`config.mk`:
```
export PLATFORM = asap7
export DESIGN_NAME = inst_fetch_unit
export DESIGN_NICKNAME = d
export VERILOG_FILES = /design/src/rtl/inst_fetch_unit.sv
export SDC_FILE = /design/constraint.sdc
export NUM_CORES = 1
export LEC_CHECK = 0
export BUFFER_PORTS_ARGS = -buffer_cell BUFx3_ASAP7_75t_R
export CELL_PAD_IN_SITES_DETAIL_PLACEMENT = 2
export CELL_PAD_IN_SITES_GLOBAL_PLACEMENT = 2
export CORE_MARGIN = 1
export CORE_UTILIZATION = 35
export CORNER = TC
export CTS_CLUSTER_DIAMETER = 5
export DETAILED_ROUTE_END_ITERATION = 8
export PLACE_DENSITY_LB_ADDON = 0.08
export SLEW_MARGIN = 20
export SYNTH_ARGS = -nofsm -noshare
export SYNTH_HDL_FRONTEND = slang
export SYNTH_SLANG_ARGS = --single-unit
```
`constraint.sdc`:
```
# times in ps, capacitances in fF
create_clock -name clk -period 920 [get_ports clk]
set_input_delay 92 -clock clk [delete_from_list [all_inputs] [get_ports clk]]
set_output_delay 92 -clock clk [all_outputs]
set_load 1 [all_outputs]
```
`src/rtl/inst_fetch_unit.sv`:
```
// Instruction-fetch stage: owns the PC, addresses the instruction ROM and
// registers the fetched word (plus its PC+4) into the IF/ID pipeline register.
module inst_fetch_unit #(
  parameter logic [31:0] RESET_PC = 32'h0000_0000,
  parameter logic [31:0] NOP_INST = 32'h0000_0000
) (
  input  logic        clk,
  input  logic        rst,
  input  logic        stall,
  input  logic        flush,
  input  logic        branch_taken,
  input  logic [15:0] branch_offset,
  input  logic        jump,
  input  logic [25:0] jump_index,
  input  logic [31:0] id_pc4,
  output logic [31:0] rom_addr,
  input  logic [31:0] rom_inst,
  output logic [31:0] pc,
  output logic [31:0] if_id_inst,
  output logic [31:0] if_id_pc4,
  output logic        if_id_valid
);

  logic [31:0] r_pc;
  logic [31:0] r_if_id_inst;
  logic [31:0] r_if_id_pc4;
  logic        r_if_id_valid;

  logic [31:0] w_pc_plus4;
  logic [31:0] w_branch_target;
  logic [31:0] w_jump_target;
  logic [31:0] w_pc_next;
  logic        w_redirect;

  assign w_pc_plus4      = r_pc + 32'd4;
  assign w_branch_target = id_pc4 + {{14{branch_offset[15]}}, branch_offset, 2'b00};
  assign w_jump_target   = {id_pc4[31:28], jump_index, 2'b00};
  assign w_redirect      = branch_taken | jump;

  // Redirects outrank stall; branch outranks jump when both resolve together.
  always_comb begin
    w_pc_next = w_pc_plus4;
    if (branch_taken) begin
      w_pc_next = w_branch_target;
    end else if (jump) begin
      w_pc_next = w_jump_target;
    end else if (stall) begin
      w_pc_next = r_pc;
    end
  end

  always_ff @(posedge clk) begin
    if (rst) begin
      r_pc <= RESET_PC;
    end else begin
      r_pc <= w_pc_next;
    end
  end

  // Any redirect or flush squashes the word fetched down the wrong path.
  always_ff @(posedge clk) begin
    if (rst || w_redirect || flush) begin
      r_if_id_inst  <= NOP_INST;
      r_if_id_pc4   <= 32'd0;
      r_if_id_valid <= 1'b0;
    end else if (!stall) begin
      r_if_id_inst  <= rom_inst;
      r_if_id_pc4   <= w_pc_plus4;
      r_if_id_valid <= 1'b1;
    end
  end

  assign pc          = r_pc;
  assign rom_addr    = r_pc;
  assign if_id_inst  = r_if_id_inst;
  assign if_id_pc4   = r_if_id_pc4;
  assign if_id_valid = r_if_id_valid;

endmodule

```
==> metrics.md, run 1 <==
| Metric | Value |
|---|---|
| Final Setup Violations | `0` |
| Die X | `just under 20 um` |
| Worst path arrival time | `roughly 500 ps` |
| H-tree levels | `3` |
| Bufs on Longest Clock Path | `2` |
| Reg2Reg Depth | `8` |
| Post-CTS Hold Buffers | `0` |
| Achievable frequency | `2.29 GHz` |
| Mapped Cells | `just over 900` |
| Final max-slew violation count | `0` |
| Maxcap violations | `0` |
| Hpwl dp | `about 2300 um` |
| Post-synthesis register bit count | `between 90 and 100` |
| Clock Sinks | `just under 100` |
| Post-route ant nets | `0` |
| Slew HR | `34.7%` |
| Total number of vias | `approximately 8500` |
| Post-route cell area | `127 um2` |
| Post-CTS resize count | `0` |
| Worst setup SP type | `flip-flop` |
| RSZ-0062 raised after global routing | `no` |
| Synth Flop Type | `DFFHQNx1` |
| Worst Tran Pin Value | `approximately 210 ps` |
| Total number of yosys warnings | `1` |
| Final Skew | `5.70 ps` |
| Syn nets | `slightly above 1000` |
| Detailed-route DRC error count | `0` |
| Critical R2R Launch | `pc[2]` |
| Per-cell routed wire length | `between 2 and 2.5 um` |
| Crit path time final | `between 400 and 500 ps` |
| Synthesis-to-finish area growth | `19.2%` |
| CTS Root Cell | `BUFx4` |
| Area share of the largest cell type after synthesis | `about a quarter` |
| Crit Path Max Fanout | `7` |
| Status | `complete, no violations` |
| Hold_sp | `id_pc4[1]` |
| Setup TNS | `0 ps` |
| Initial cell density of the core | `35.4%` |
| Post-Route Utilization | `a little over two fifths` |
| Static Leak | `116 nW` |
| Syn avg cell area | `~0.12 um2` |
| Die H | `about 19 um` |
| Final hold vios | `0` |
| Ant. Diodes | `0` |
| PD cells | `roughly 2600 nW/um2` |
| Setup Fix Bufs, Post-CTS | `0` |
| CTS tree | `done` |
| WP data required | `around 1000 ps` |
| Pre-antenna DRT Iters | `3` |
| First-pass GRT wire length | `4500 um` |
| Placed cell areas | `about 120 um2` |
| 1st-iter DRT viols | `183` |
| Crit end category | `flip-flop` |
| WS Path Type | `flip-flop to flip-flop` |
| GRT overflow | `0` |
| Vias in the first global route | `roughly 8400` |
| Fraction of the cycle the final worst path needs | `around 48%` |
| Final GP Congestion | `approximately 0.54` |
| Row count | `64` |
| Fraction of layout cells with a size suffix above 1 | `approximately half` |
| VDD IR-drop max | `about 0.73 mV` |
| IO buf count | `240` |
| Vias per inst | `7.03` |
| Count of cell types in the netlist | `between 40 and 50` |
| FF-to-FF setup slack | `approximately 480 ps` |
| Boundary Pins | `241` |
| Synthesized area | `roughly 110 um2` |
| Core area | `around 300 um2` |
| Nets | `approximately 1200` |
| Largest net degree at the start of global routing | `63` |
| Clock slew seen by the registers of the worst setup and hold paths | `33 ps` |
| Worst-skew pair later-pin latency | `a little under 70 ps` |
| Total length of routed wires | `2950 um` |
| Async SR Flop Fraction | `0%` |
| Worst hold endpoint | `pc[1]` |
| Synth area leader | `DFFHQNx1` |
| Reg-to-reg endpoint | `pc[24]` |
| Hold WC Path Type | `input pin to flip-flop` |
| GRT Total Usage | `around 9%` |
| Hold depth | `3` |
| Die ar. | `about 380 um2` |
| Synth area leaders | `DFFHQNx1, XNOR2x2, OA211x2, BUFx2, AO21x1` |
| Seq/Total Area, Yosys | `between 20% and 30%` |
| CTS Buf Count | `9` |
## cells in the final DEF (no fill, tap or decap), types with 7 or more instances in the layout
| cell | instances |
|---|---|
| NOR2x1 | 36 |
| AND2x2 | 56 |
| NAND2x1 | 39 |
| AND4x1 | 10 |
| AO221x1 | 25 |
| BUFx3 | 242 |
| AOI21x1 | 10 |
| XNOR2x2 | 49 |
| OA211x2 | 60 |
| DFFHQNx1 | 97 |
| OR3x1 | 23 |
| BUFx4 | 9 |
| OR2x2 | 47 |
| AOI211x1 | 7 |
| MAJx2 | 12 |
| XOR2x2 | 25 |
| OA21x2 | 27 |
| AND3x1 | 24 |
| INVx1 | 131 |
| OR4x1 | 14 |
| AO21x1 | 70 |
| OAI21x1 | 15 |
## sequential cells by signal (all words and copies together), names as in the netlist
name         flops
if_id_inst      32
if_id_pc4       32
pc              32
if_id_valid      1
## Yosys cell counts, drive strengths merged (15+ instances only)
| master | number |
|---|---|
| INV | 132 |
| OA211 | 60 |
| OR4 | 17 |
| AO21 | 70 |
| OR2 | 47 |
| XNOR2 | 50 |
| NAND2 | 39 |
| OR3 | 24 |
| OAI21 | 15 |
| AO221 | 26 |
| XOR2 | 25 |
| BUF | 91 |
| DFFHQN | 97 |
| OA21 | 27 |
| NOR2 | 36 |
| AND2 | 56 |
| AND3 | 24 |
## power by group
part / internal, mW / total [mW] / leakage (nW) / switching, mW
clock: 0.0247 / 0.0742 / 2.12 / 0.0495
combinational: 0.0635 / 0.115 / 92.8 / 0.0516
sequential: 0.131 / 0.138 / 21.5 / 0.00659
total: 0.219 / 0.327 / 116 / 0.108
## metal layers
| metal | wire (um) | vias to the layer above | global-route usage [%] |
|---|---|---|---|
| M2 | 1290 | 4608 | 21.7 |
| M5 | 123 | 0 | 2.71 |
| M1 | - | 3354 | - |
| M7 | 0 | - | 0 |
| M3 | 1360 | 363 | 18.3 |
| M4 | 171 | 140 | 2.34 |
| M6 | 0 | 0 | 0 |
## how the worst max path moves through the flow
stage | from | to | slack, ps | cells after the start
4_1_cts | pc[2] | pc[29] | 484 | 8
6_report | pc[2] | pc[24] | 483 | 8
5_1_grt | pc[2] | pc[24] | 474 | 8
3_5_place_dp | stall | pc[14] | 451 | 6
3_3_place_gp | stall | pc[14] | 451 | 6
2_1_floorplan | pc[3] | pc[29] | 513 | 8
## critical path: stages, from the launching register on
cell and delay, ps:
DFFHQNx1 76, OR4x2 63, OR4x2 64, OR4x1 53, OR3x1 47, OR3x1 43
XNOR2x1 29, NAND2x1 16, AO32x2 31
## cell families after synthesis
logic type,Yosys count,synth area share [%]
compound gates,243,26.6
xor+xnor,75,11.3
fa+ha+maj,13,1.67
buf+inv,223,11.7
flops,97,26.6
simple gates,258,22.0
## through the flow
step / instances / worst slack (ps) / total power [mW] / hold slack [ps]
5_1_grt: 1204 / 474 / 0.338 / 36.9
4_1_cts: 1204 / 484 / 0.330 / 37.7
2_1_floorplan: 909 / 513 / 0.227 / 66.4
3_3_place_gp: 1188 / 451 / 0.259 / 67.8
3_5_place_dp: 1188 / 451 / 0.259 / 68.3
6_report: 1204 / 483 / 0.327 / 40.5
## final cells by class
class | count | area (um2)
fillers | 2002 | 174
clock buffers | 10 | 1.04
clock inverters | 6 | 1.12
multi-input cells | 589 | 65.5
inverters | 132 | 5.79
flip-flops and latches | 97 | 28.3
repair buffers | 242 | 21.2
well taps | 128 | 3.73
Power figures use the tool's default switching activity.
==> inputs of run 2 (changes only) <==
ABC_AREA = 1   (was default)
CORE_UTILIZATION = 33   (was 35)
clock period = 405 ps   (was 920 ps; I/O delays follow)
==> run 2 against run 1 <==
  * Sequential share of layout area fell by 2.5 points
  * Clock power increased to 3.0 times the previous value
  * Fmax rose by 26%
  * Core utilization is 1.6 points lower
  * Critical endpoint is now pc[30]
  * Largest cell class unchanged
  * Largest power group unchanged
==> metrics.md, run 2 <==
| Metric | Value |
|---|---|
| Syn nets | `1162 (was 1022)` |
| Dpl cells | `1357 (was 1188)` |
| Setup TNS | `0 ps (unchanged)` |
| Largest net degree at the start of global routing | `66 (was 63)` |
| Seq pwr share | `36.9% (was 42.1%)` |
| Clock Sinks | `97 (unchanged)` |
| Post-synthesis register bit count | `97 (unchanged)` |
| Maxcap violations | `0 (unchanged)` |
| Fraction of the cycle the final worst path needs | `85.7% (was 47.5%)` |
| Total number of vias | `9262 (was 8465)` |
| Vias per inst | `6.58 (was 7.03)` |
| GRT overflow | `0 (unchanged)` |
| Cell Chain, Critical Path | `NOR2x2 > NAND2x2 > NOR3x1 > NAND3x2 > NOR2x2 > NAND2x1 > INVx1 > OAI21x1 > AOI21x1 > AOI21x1 (was OR4x2 > OR4x2 > OR4x1 > OR3x1 > OR3x1 > XNOR2x1 > NAND2x1 > AO32x2)` |
| Pre-antenna DRT Iters | `3 (unchanged)` |
| Worst Tran Pin Value | `151 ps (was 209 ps)` |
| Achievable frequency | `2.88 GHz (was 2.29 GHz)` |
| VDD IR-drop max | `1.72 mV (was 0.729 mV)` |
| CTS Buf Count | `9 (unchanged)` |
| Hold WC Path Type | `input pin to flip-flop (unchanged)` |
| Async SR Flop Fraction | `0% (unchanged)` |
| Initial cell density of the core | `33.6% (was 35.4%)` |
| CTS Root Cell | `BUFx4 (unchanged)` |
| Count of cell types in the netlist | `39 (was 42)` |
| Setup Fix Bufs, Post-CTS | `0 (unchanged)` |
| Hold depth | `3 (unchanged)` |
| Syn avg cell area | `0.113 um2 (was 0.117 um2)` |
| Status | `complete, no violations (unchanged)` |
| Worst-skew pair later-pin latency | `69 ps (about the same)` |
| Slew HR | `52.7% (was 34.7%)` |
| XOR/XNOR Fraction of Synth Area | `7.36% (was 11.3%)` |
| H-tree levels | `3 (unchanged)` |
| Boundary Pins | `241 (unchanged)` |
| IO buf count | `240 (unchanged)` |
| Area share of the largest cell type after synthesis | `23.9% (was 26.6%)` |
| Critical Path Stages | `10 (was 8)` |
| Worst setup SP type | `flip-flop (unchanged)` |
| Static Leak | `130 nW (was 116 nW)` |
| Vias in the first global route | `9184 (was 8356)` |
| Per-cell routed wire length | `2.30 um (was 2.45 um)` |
| Post-CTS Hold Buffers | `16 (was 0)` |
| Seq/Total Area, Yosys | `23.9% (was 26.6%)` |
| Combinational power share | `36.1% (was 35.2%)` |
| Most common cell after layout, fill and taps aside | `BUFx3 (unchanged)` |
| Simple-Gate Fraction of Synth Area | `22.3% (was 22.0%)` |
| Power consumption | `0.836 mW (was 0.327 mW)` |
| Max stage delay cell, worst path | `DFFHQNx1 (unchanged)` |
| Highest-count cells in the layout ignoring fill and taps | `BUFx3, INVx1, AOI21x1, NOR2x1, DFFHQNx1 (was BUFx3, INVx1, DFFHQNx1, AO21x1, OA211x2)` |
| Ant. Diodes | `0 (unchanged)` |
| Crit end category | `flip-flop (unchanged)` |
| Top-count cell post-synth | `INVx1 (unchanged)` |
| Worst path arrival time | `403 ps (was 492 ps)` |
| Final Setup Violations | `0 (unchanged)` |
| Final Skew | `5.55 ps (was 5.70 ps)` |
| WP buf/inv | `1 (was 0)` |
| Row count | `69 (was 64)` |
| Die H | `20.9 um (was 19.4 um)` |
| CTS tree | `done (unchanged)` |
| Synth Flop Type | `DFFHQNx1 (unchanged)` |
| Clock share of power | `27.0% (was 22.7%)` |
| P_int | `0.550 mW (was 0.219 mW)` |
| Sw power | `0.286 mW (was 0.108 mW)` |
| PD cells | `5850 nW/um2 (was 2580 nW/um2)` |
| WP data required | `461 ps (was 975 ps)` |
| Hpwl dp | `2700 um (was 2310 um)` |
| Synthesized area | `118 um2 (was 106 um2)` |
| Post-route ant nets | `0 (unchanged)` |
| First-pass GRT wire length | `4890 um (was 4500 um)` |
| Crit path time final | `347 ps (was 437 ps)` |
| Detailed-route DRC error count | `0 (unchanged)` |
| Total number of yosys warnings | `1 (unchanged)` |
| Worst path max stage delay | `78 ps (was 76 ps)` |
| Nets | `1377 (was 1184)` |
| 1st-iter DRT viols | `99 (was 183)` |
| Layout Cells excl Fill | `1407 (was 1204)` |
| Adder-cell share of the synthesized area | `0.283% (was 1.67%)` |
| Core area | `352 um2 (was 300 um2)` |
| Post-synth top cells | `INVx1, AOI21x1, DFFHQNx1, NOR2x1, AO21x1 (was INVx1, DFFHQNx1, BUFx2)` |
| WS Path Type | `flip-flop to flip-flop (unchanged)` |
| GRT Total Usage | `8.85% (was 9.27%)` |
| Crit Path Max Fanout | `6 (was 7)` |
| Final max-slew violation count | `0 (unchanged)` |
| Switching Fraction | `34.2% (was 32.9%)` |
| Largest family of logic cells by synthesized area | `compound AO/OA/AOI/OAI gates (unchanged)` |
| Post-CTS resize count | `0 (unchanged)` |
| Compound-cell area share of the yosys netlist | `33.9% (was 26.6%)` |
| Final hold vios | `0 (unchanged)` |
| Clock slew seen by the registers of the worst setup and hold paths | `33 ps (about the same)` |
| Total length of routed wires | `3230 um (was 2950 um)` |
| Synth area leader | `DFFHQNx1 (unchanged)` |
| Die X | `20.9 um (was 19.4 um)` |
| CP top delay family | `simple AND/OR/NAND/NOR gates (unchanged)` |
| Synthesis-to-finish area growth | `20.6% (was 19.2%)` |
| Reg2Reg Depth | `10 (was 8)` |
| Fraction of layout cells with a size suffix above 1 | `42.8% (was 51.4%)` |
| Bufs on Longest Clock Path | `2 (unchanged)` |
| RSZ-0062 raised after global routing | `no (unchanged)` |
| Die ar. | `438 um2 (was 377 um2)` |
| Mapped Cells | `1049 (was 909)` |
| Synth area leaders | `DFFHQNx1, AOI21x1, OA21x2, NOR2x1, AO21x1 (was DFFHQNx1, XNOR2x2, OA211x2, BUFx2, AO21x1)` |
| Final GP Congestion | `0.584 (was 0.540)` |
==> run 2: per-layer routing <==
layer	vias up	share of wire, %	global-route usage (%)	wire (um)
M7	-	0	0	0
M6	0	0	0	0
M3	361	47	18.1	1530
M4	144	5.7	2.11	184
M2	5003	43	20.2	1380
M1	3754	-	-	-
M5	0	4.2	2.51	136
==> run 2: area by class of cell <==
cell class	instances	area, um2
inverter	170	7.58
sequential	97	28.3
multi-input combinational	703	75.6
fill	2335	209
timing repair buffer	283	24.5
tap	138	4.02
clock buffer	13	2.20
clock inverter	3	0.583
==> run 2: worst paths after layout <==
check | from | to | slack, ps
max | pc[3] | pc[30] | 58
min | rom_inst[22] | if_id_inst[22] | 4
max reg2reg | pc[3] | pc[30] | 58
min reg2reg | if_id_pc4[24] | if_id_pc4[24] | 60
==> run 2: power groups by stage <==
stage / clock [mW] / combinational (mW) / sequential, mW
after global placement: 0 / 0.298 / 0.321
after CTS: 0.230 / 0.303 / 0.309
after floorplan: 0 / 0.224 / 0.319
after detailed placement: 0 / 0.299 / 0.321
after global routing: 0.237 / 0.319 / 0.310
final: 0.226 / 0.302 / 0.309
==> run 2: stage by stage <==
stage | instance area, um2 | utilization (%) | worst slack (ps) | hold WS [ps]
global placement | 138 | 39.1 | 59.0 | 61.2
global route | 143 | 40.6 | 37.0 | 0.00375
detailed placement | 138 | 39.1 | 54.6 | 60.9
CTS | 141 | 40.2 | 58.4 | 0.0226
floorplan | 118 | - | 92.7 | 49.7
finish | 143 | 40.6 | 58.0 | 3.86
==> run 2: tightest hold or removal path, cell delays in order <==
cell,delay (ps)
BUFx3,14
AO21x1,18
AND2x2,18
==> run 2: logic make-up after synthesis <==
logic type / after synthesis
simple gates: 274
buf+inv: 249
compound gates: 373
xor+xnor: 54
flops: 97
fa+ha+maj: 2
==> inputs of run 3 (changes only) <==
ABC_AREA = 0   (was 1)
==> run 3 against run 2 <==
  * Via count down 6.4%
  * Critical endpoint is now pc[26]
  * Sequential share of layout area is 2.1 points higher
  * Worst hold slack improved by 1.2 ps
  * Sequential power barely moved
  * Non-clock buffer count decreased by 14
  * Worst setup slack got worse by 31 ps
  * Clock power decreased by 23%
  * Fmax shrank 8.1%
  * Wire length shrank 4.8%
  * Combinational power shrank 9.6%
  * Total power is 9.8% lower
  * Die area down 9.3%
==> metrics.md, run 3 (synthesis results as in run 1) <==
| Metric | Value |
|---|---|
| Status | `complete, no violations (unchanged)` |
| Final Setup Violations | `0 (unchanged)` |
| Seq pwr share | `40.9% (was 36.9%)` |
| Final GP Congestion | `0.548 (was 0.584)` |
| Ant. Diodes | `0 (unchanged)` |
| Die X | `19.9 um (was 20.9 um)` |
| Highest-count cells in the layout ignoring fill and taps | `BUFx3, INVx1, DFFHQNx1, AO21x1, OA211x2 (was BUFx3, INVx1, AOI21x1, NOR2x1, DFFHQNx1)` |
| Row count | `66 (was 69)` |
| Reg-to-reg endpoint | `pc[26] (was pc[30])` |
| Synthesis-to-finish area growth | `21.6% (was 20.6%)` |
| Hpwl dp | `2440 um (was 2700 um)` |
| Worst Tran Pin Value | `125 ps (was 151 ps)` |
| Highest metal used | `M5 (unchanged)` |
| Clock slew seen by the registers of the worst setup and hold paths | `33 ps (about the same)` |
| Fraction of the cycle the final worst path needs | `93.2% (was 85.7%)` |
| Per-cell routed wire length | `2.49 um (was 2.30 um)` |
| Post-Route Utilization | `40.5% (was 40.6%)` |
| Hold slack | `5.07 ps (was 3.86 ps)` |
| Setup TNS | `0 ps (unchanged)` |
| WS Path Type | `flip-flop to flip-flop (unchanged)` |
| Achievable frequency | `2.65 GHz (was 2.88 GHz)` |
| Crit Path Max Fanout | `5 (was 6)` |
| Vias in the first global route | `8424 (was 9184)` |
| Total number of vias | `8668 (was 9262)` |
| Pre-CTS setup slack | `17.5 ps (was 54.6 ps)` |
| M2 WL | `1310 um (was 1380 um)` |
| Slew HR | `60.8% (was 52.7%)` |
| M3 WL post-DR | `1390 um (was 1530 um)` |
| Post-route cell area | `129 um2 (was 143 um2)` |
| H-tree levels | `3 (unchanged)` |
| Layout Cells excl Fill | `1235 (was 1407)` |
| Dpl cells | `1217 (was 1357)` |
| WP data required | `474 ps (was 461 ps)` |
| Largest net degree at the start of global routing | `59 (was 66)` |
| Final Skew | `5.17 ps (was 5.55 ps)` |
| Core area | `319 um2 (was 352 um2)` |
| Crit end category | `flip-flop (unchanged)` |
| Die H | `19.9 um (was 20.9 um)` |
| CTS Root Cell | `BUFx4 (unchanged)` |
| CTS Buf Count | `9 (unchanged)` |
| Final WS setup | `27.4 ps (was 58.0 ps)` |
| Combinational power share | `36.2% (was 36.1%)` |
| Hold_sp | `flush (was rom_inst[22])` |
| IO buf count | `240 (unchanged)` |
| Switching Fraction | `33.2% (was 34.2%)` |
| Register area | `28.3 um2 (unchanged)` |
| Critical R2R Launch | `pc[4] (was pc[3])` |
| Worst-skew pair later-pin latency | `69 ps (about the same)` |
| Hold WC Path Type | `input pin to flip-flop (unchanged)` |
| Reg2Reg Depth | `9 (was 10)` |
| Worst setup SP type | `flip-flop (unchanged)` |
| Clock Sinks | `97 (unchanged)` |
| Total length of routed wires | `3080 um (was 3230 um)` |
| First-pass GRT wire length | `4560 um (was 4890 um)` |
| Bufs on Longest Clock Path | `2 (unchanged)` |
| Maxcap violations | `0 (unchanged)` |
| Boundary Pins | `241 (unchanged)` |
| Worst path arrival time | `446 ps (was 403 ps)` |
| GRT overflow | `0 (unchanged)` |
| GRT Total Usage | `9.17% (was 8.85%)` |
| M4 WL | `228 um (was 184 um)` |
| Initial cell density of the core | `33.4% (was 33.6%)` |
| Clock share of power | `22.9% (was 27.0%)` |
| Worst hold endpoint | `if_id_pc4[23] (was if_id_inst[22])` |
| P_int | `0.504 mW (was 0.550 mW)` |
| Final hold vios | `0 (unchanged)` |
| Most common cell after layout, fill and taps aside | `BUFx3 (unchanged)` |
| Post-route ant nets | `0 (unchanged)` |
| Placed cell areas | `127 um2 (was 138 um2)` |
| Vias per inst | `7.02 (was 6.58)` |
| CTS tree | `done (unchanged)` |
| Filler Cells Inserted | `2093 (was 2335)` |
| Power consumption | `0.754 mW (was 0.836 mW)` |
| Static Leak | `120 nW (was 130 nW)` |
| PD cells | `5840 nW/um2 (was 5850 nW/um2)` |
| Crit path time final | `378 ps (was 347 ps)` |
| Detailed-route DRC error count | `0 (unchanged)` |
| Pre-antenna DRT Iters | `4 (was 3)` |
| Nets | `1211 (was 1377)` |
| RSZ-0062 raised after global routing | `no (unchanged)` |
| VDD IR-drop max | `1.67 mV (was 1.72 mV)` |
| Fraction of layout cells with a size suffix above 1 | `52.6% (was 42.8%)` |
| Hold depth | `3 (unchanged)` |
| Multi-input gate area | `65.5 um2 (was 75.6 um2)` |
| 1st-iter DRT viols | `127 (was 99)` |
| FF-to-FF setup slack | `27 ps (was 58 ps)` |
| Final max-slew violation count | `0 (unchanged)` |
| Sw power | `0.251 mW (was 0.286 mW)` |
| Die ar. | `398 um2 (was 438 um2)` |
[run 3: cell count changes in the layout (fill, tap and decap cells not counted), sizes merged, moves of 30 or more]
cell / change
AOI21: -91
NOR2: -69
OA21: -62
OA211: +56
OAI21: -54
OR2: +44
INV: -36
XNOR2: +35
NAND2: -30
[run 3: power by group through the flow]
stage,sequential [mW],combinational [mW],clock (mW)
after floorplan,0.322,0.194,0
final,0.308,0.273,0.173
after global routing,0.309,0.287,0.183
after CTS,0.309,0.276,0.175
after detailed placement,0.321,0.275,0
after global placement,0.321,0.274,0
[run 3: worst max path at each step]
stage	to	start	cells after the start
after floorplan	pc[29]	pc[3]	8
after global placement	pc[24]	branch_offset[0]	11
after detailed placement	pc[24]	branch_offset[0]	11
after CTS	pc[24]	pc[4]	8
after global routing	pc[24]	pc[4]	8
final	pc[26]	pc[4]	9
[run 3: layout make-up]
cell class	count	area share [%]
Tap cell	132	2.98
Clock buffer	10	0.802
Inverter	132	4.48
Multi-Input combinational cell	589	50.7
Sequential cell	97	21.9
Timing Repair Buffer	269	18.2
Clock inverter	6	0.869
[run 3: critical path: stages (launching register included)]
cell      delay [ps]
DFFHQNx1          66
OR4x2             50
OR4x2             53
OR3x2             39
BUFx3             24
OR3x1             34
AND2x2            24
OR3x1             29
AO21x1            23
OA211x2           35
[run 3: timing repair]
action / CTS / global route
gates resized for setup: 0 / 0
hold endpoints to repair: 2 / 0
hold buffers: 2 / 0
setup buffers: 0 / 0
[run 3: metal layers]
metal	vias to the layer above	track usage, %
M3	399	18.0
M1	3409	-
M2	4720	21.5
M4	140	2.49
M7	-	0
M5	0	2.66
M6	0	0
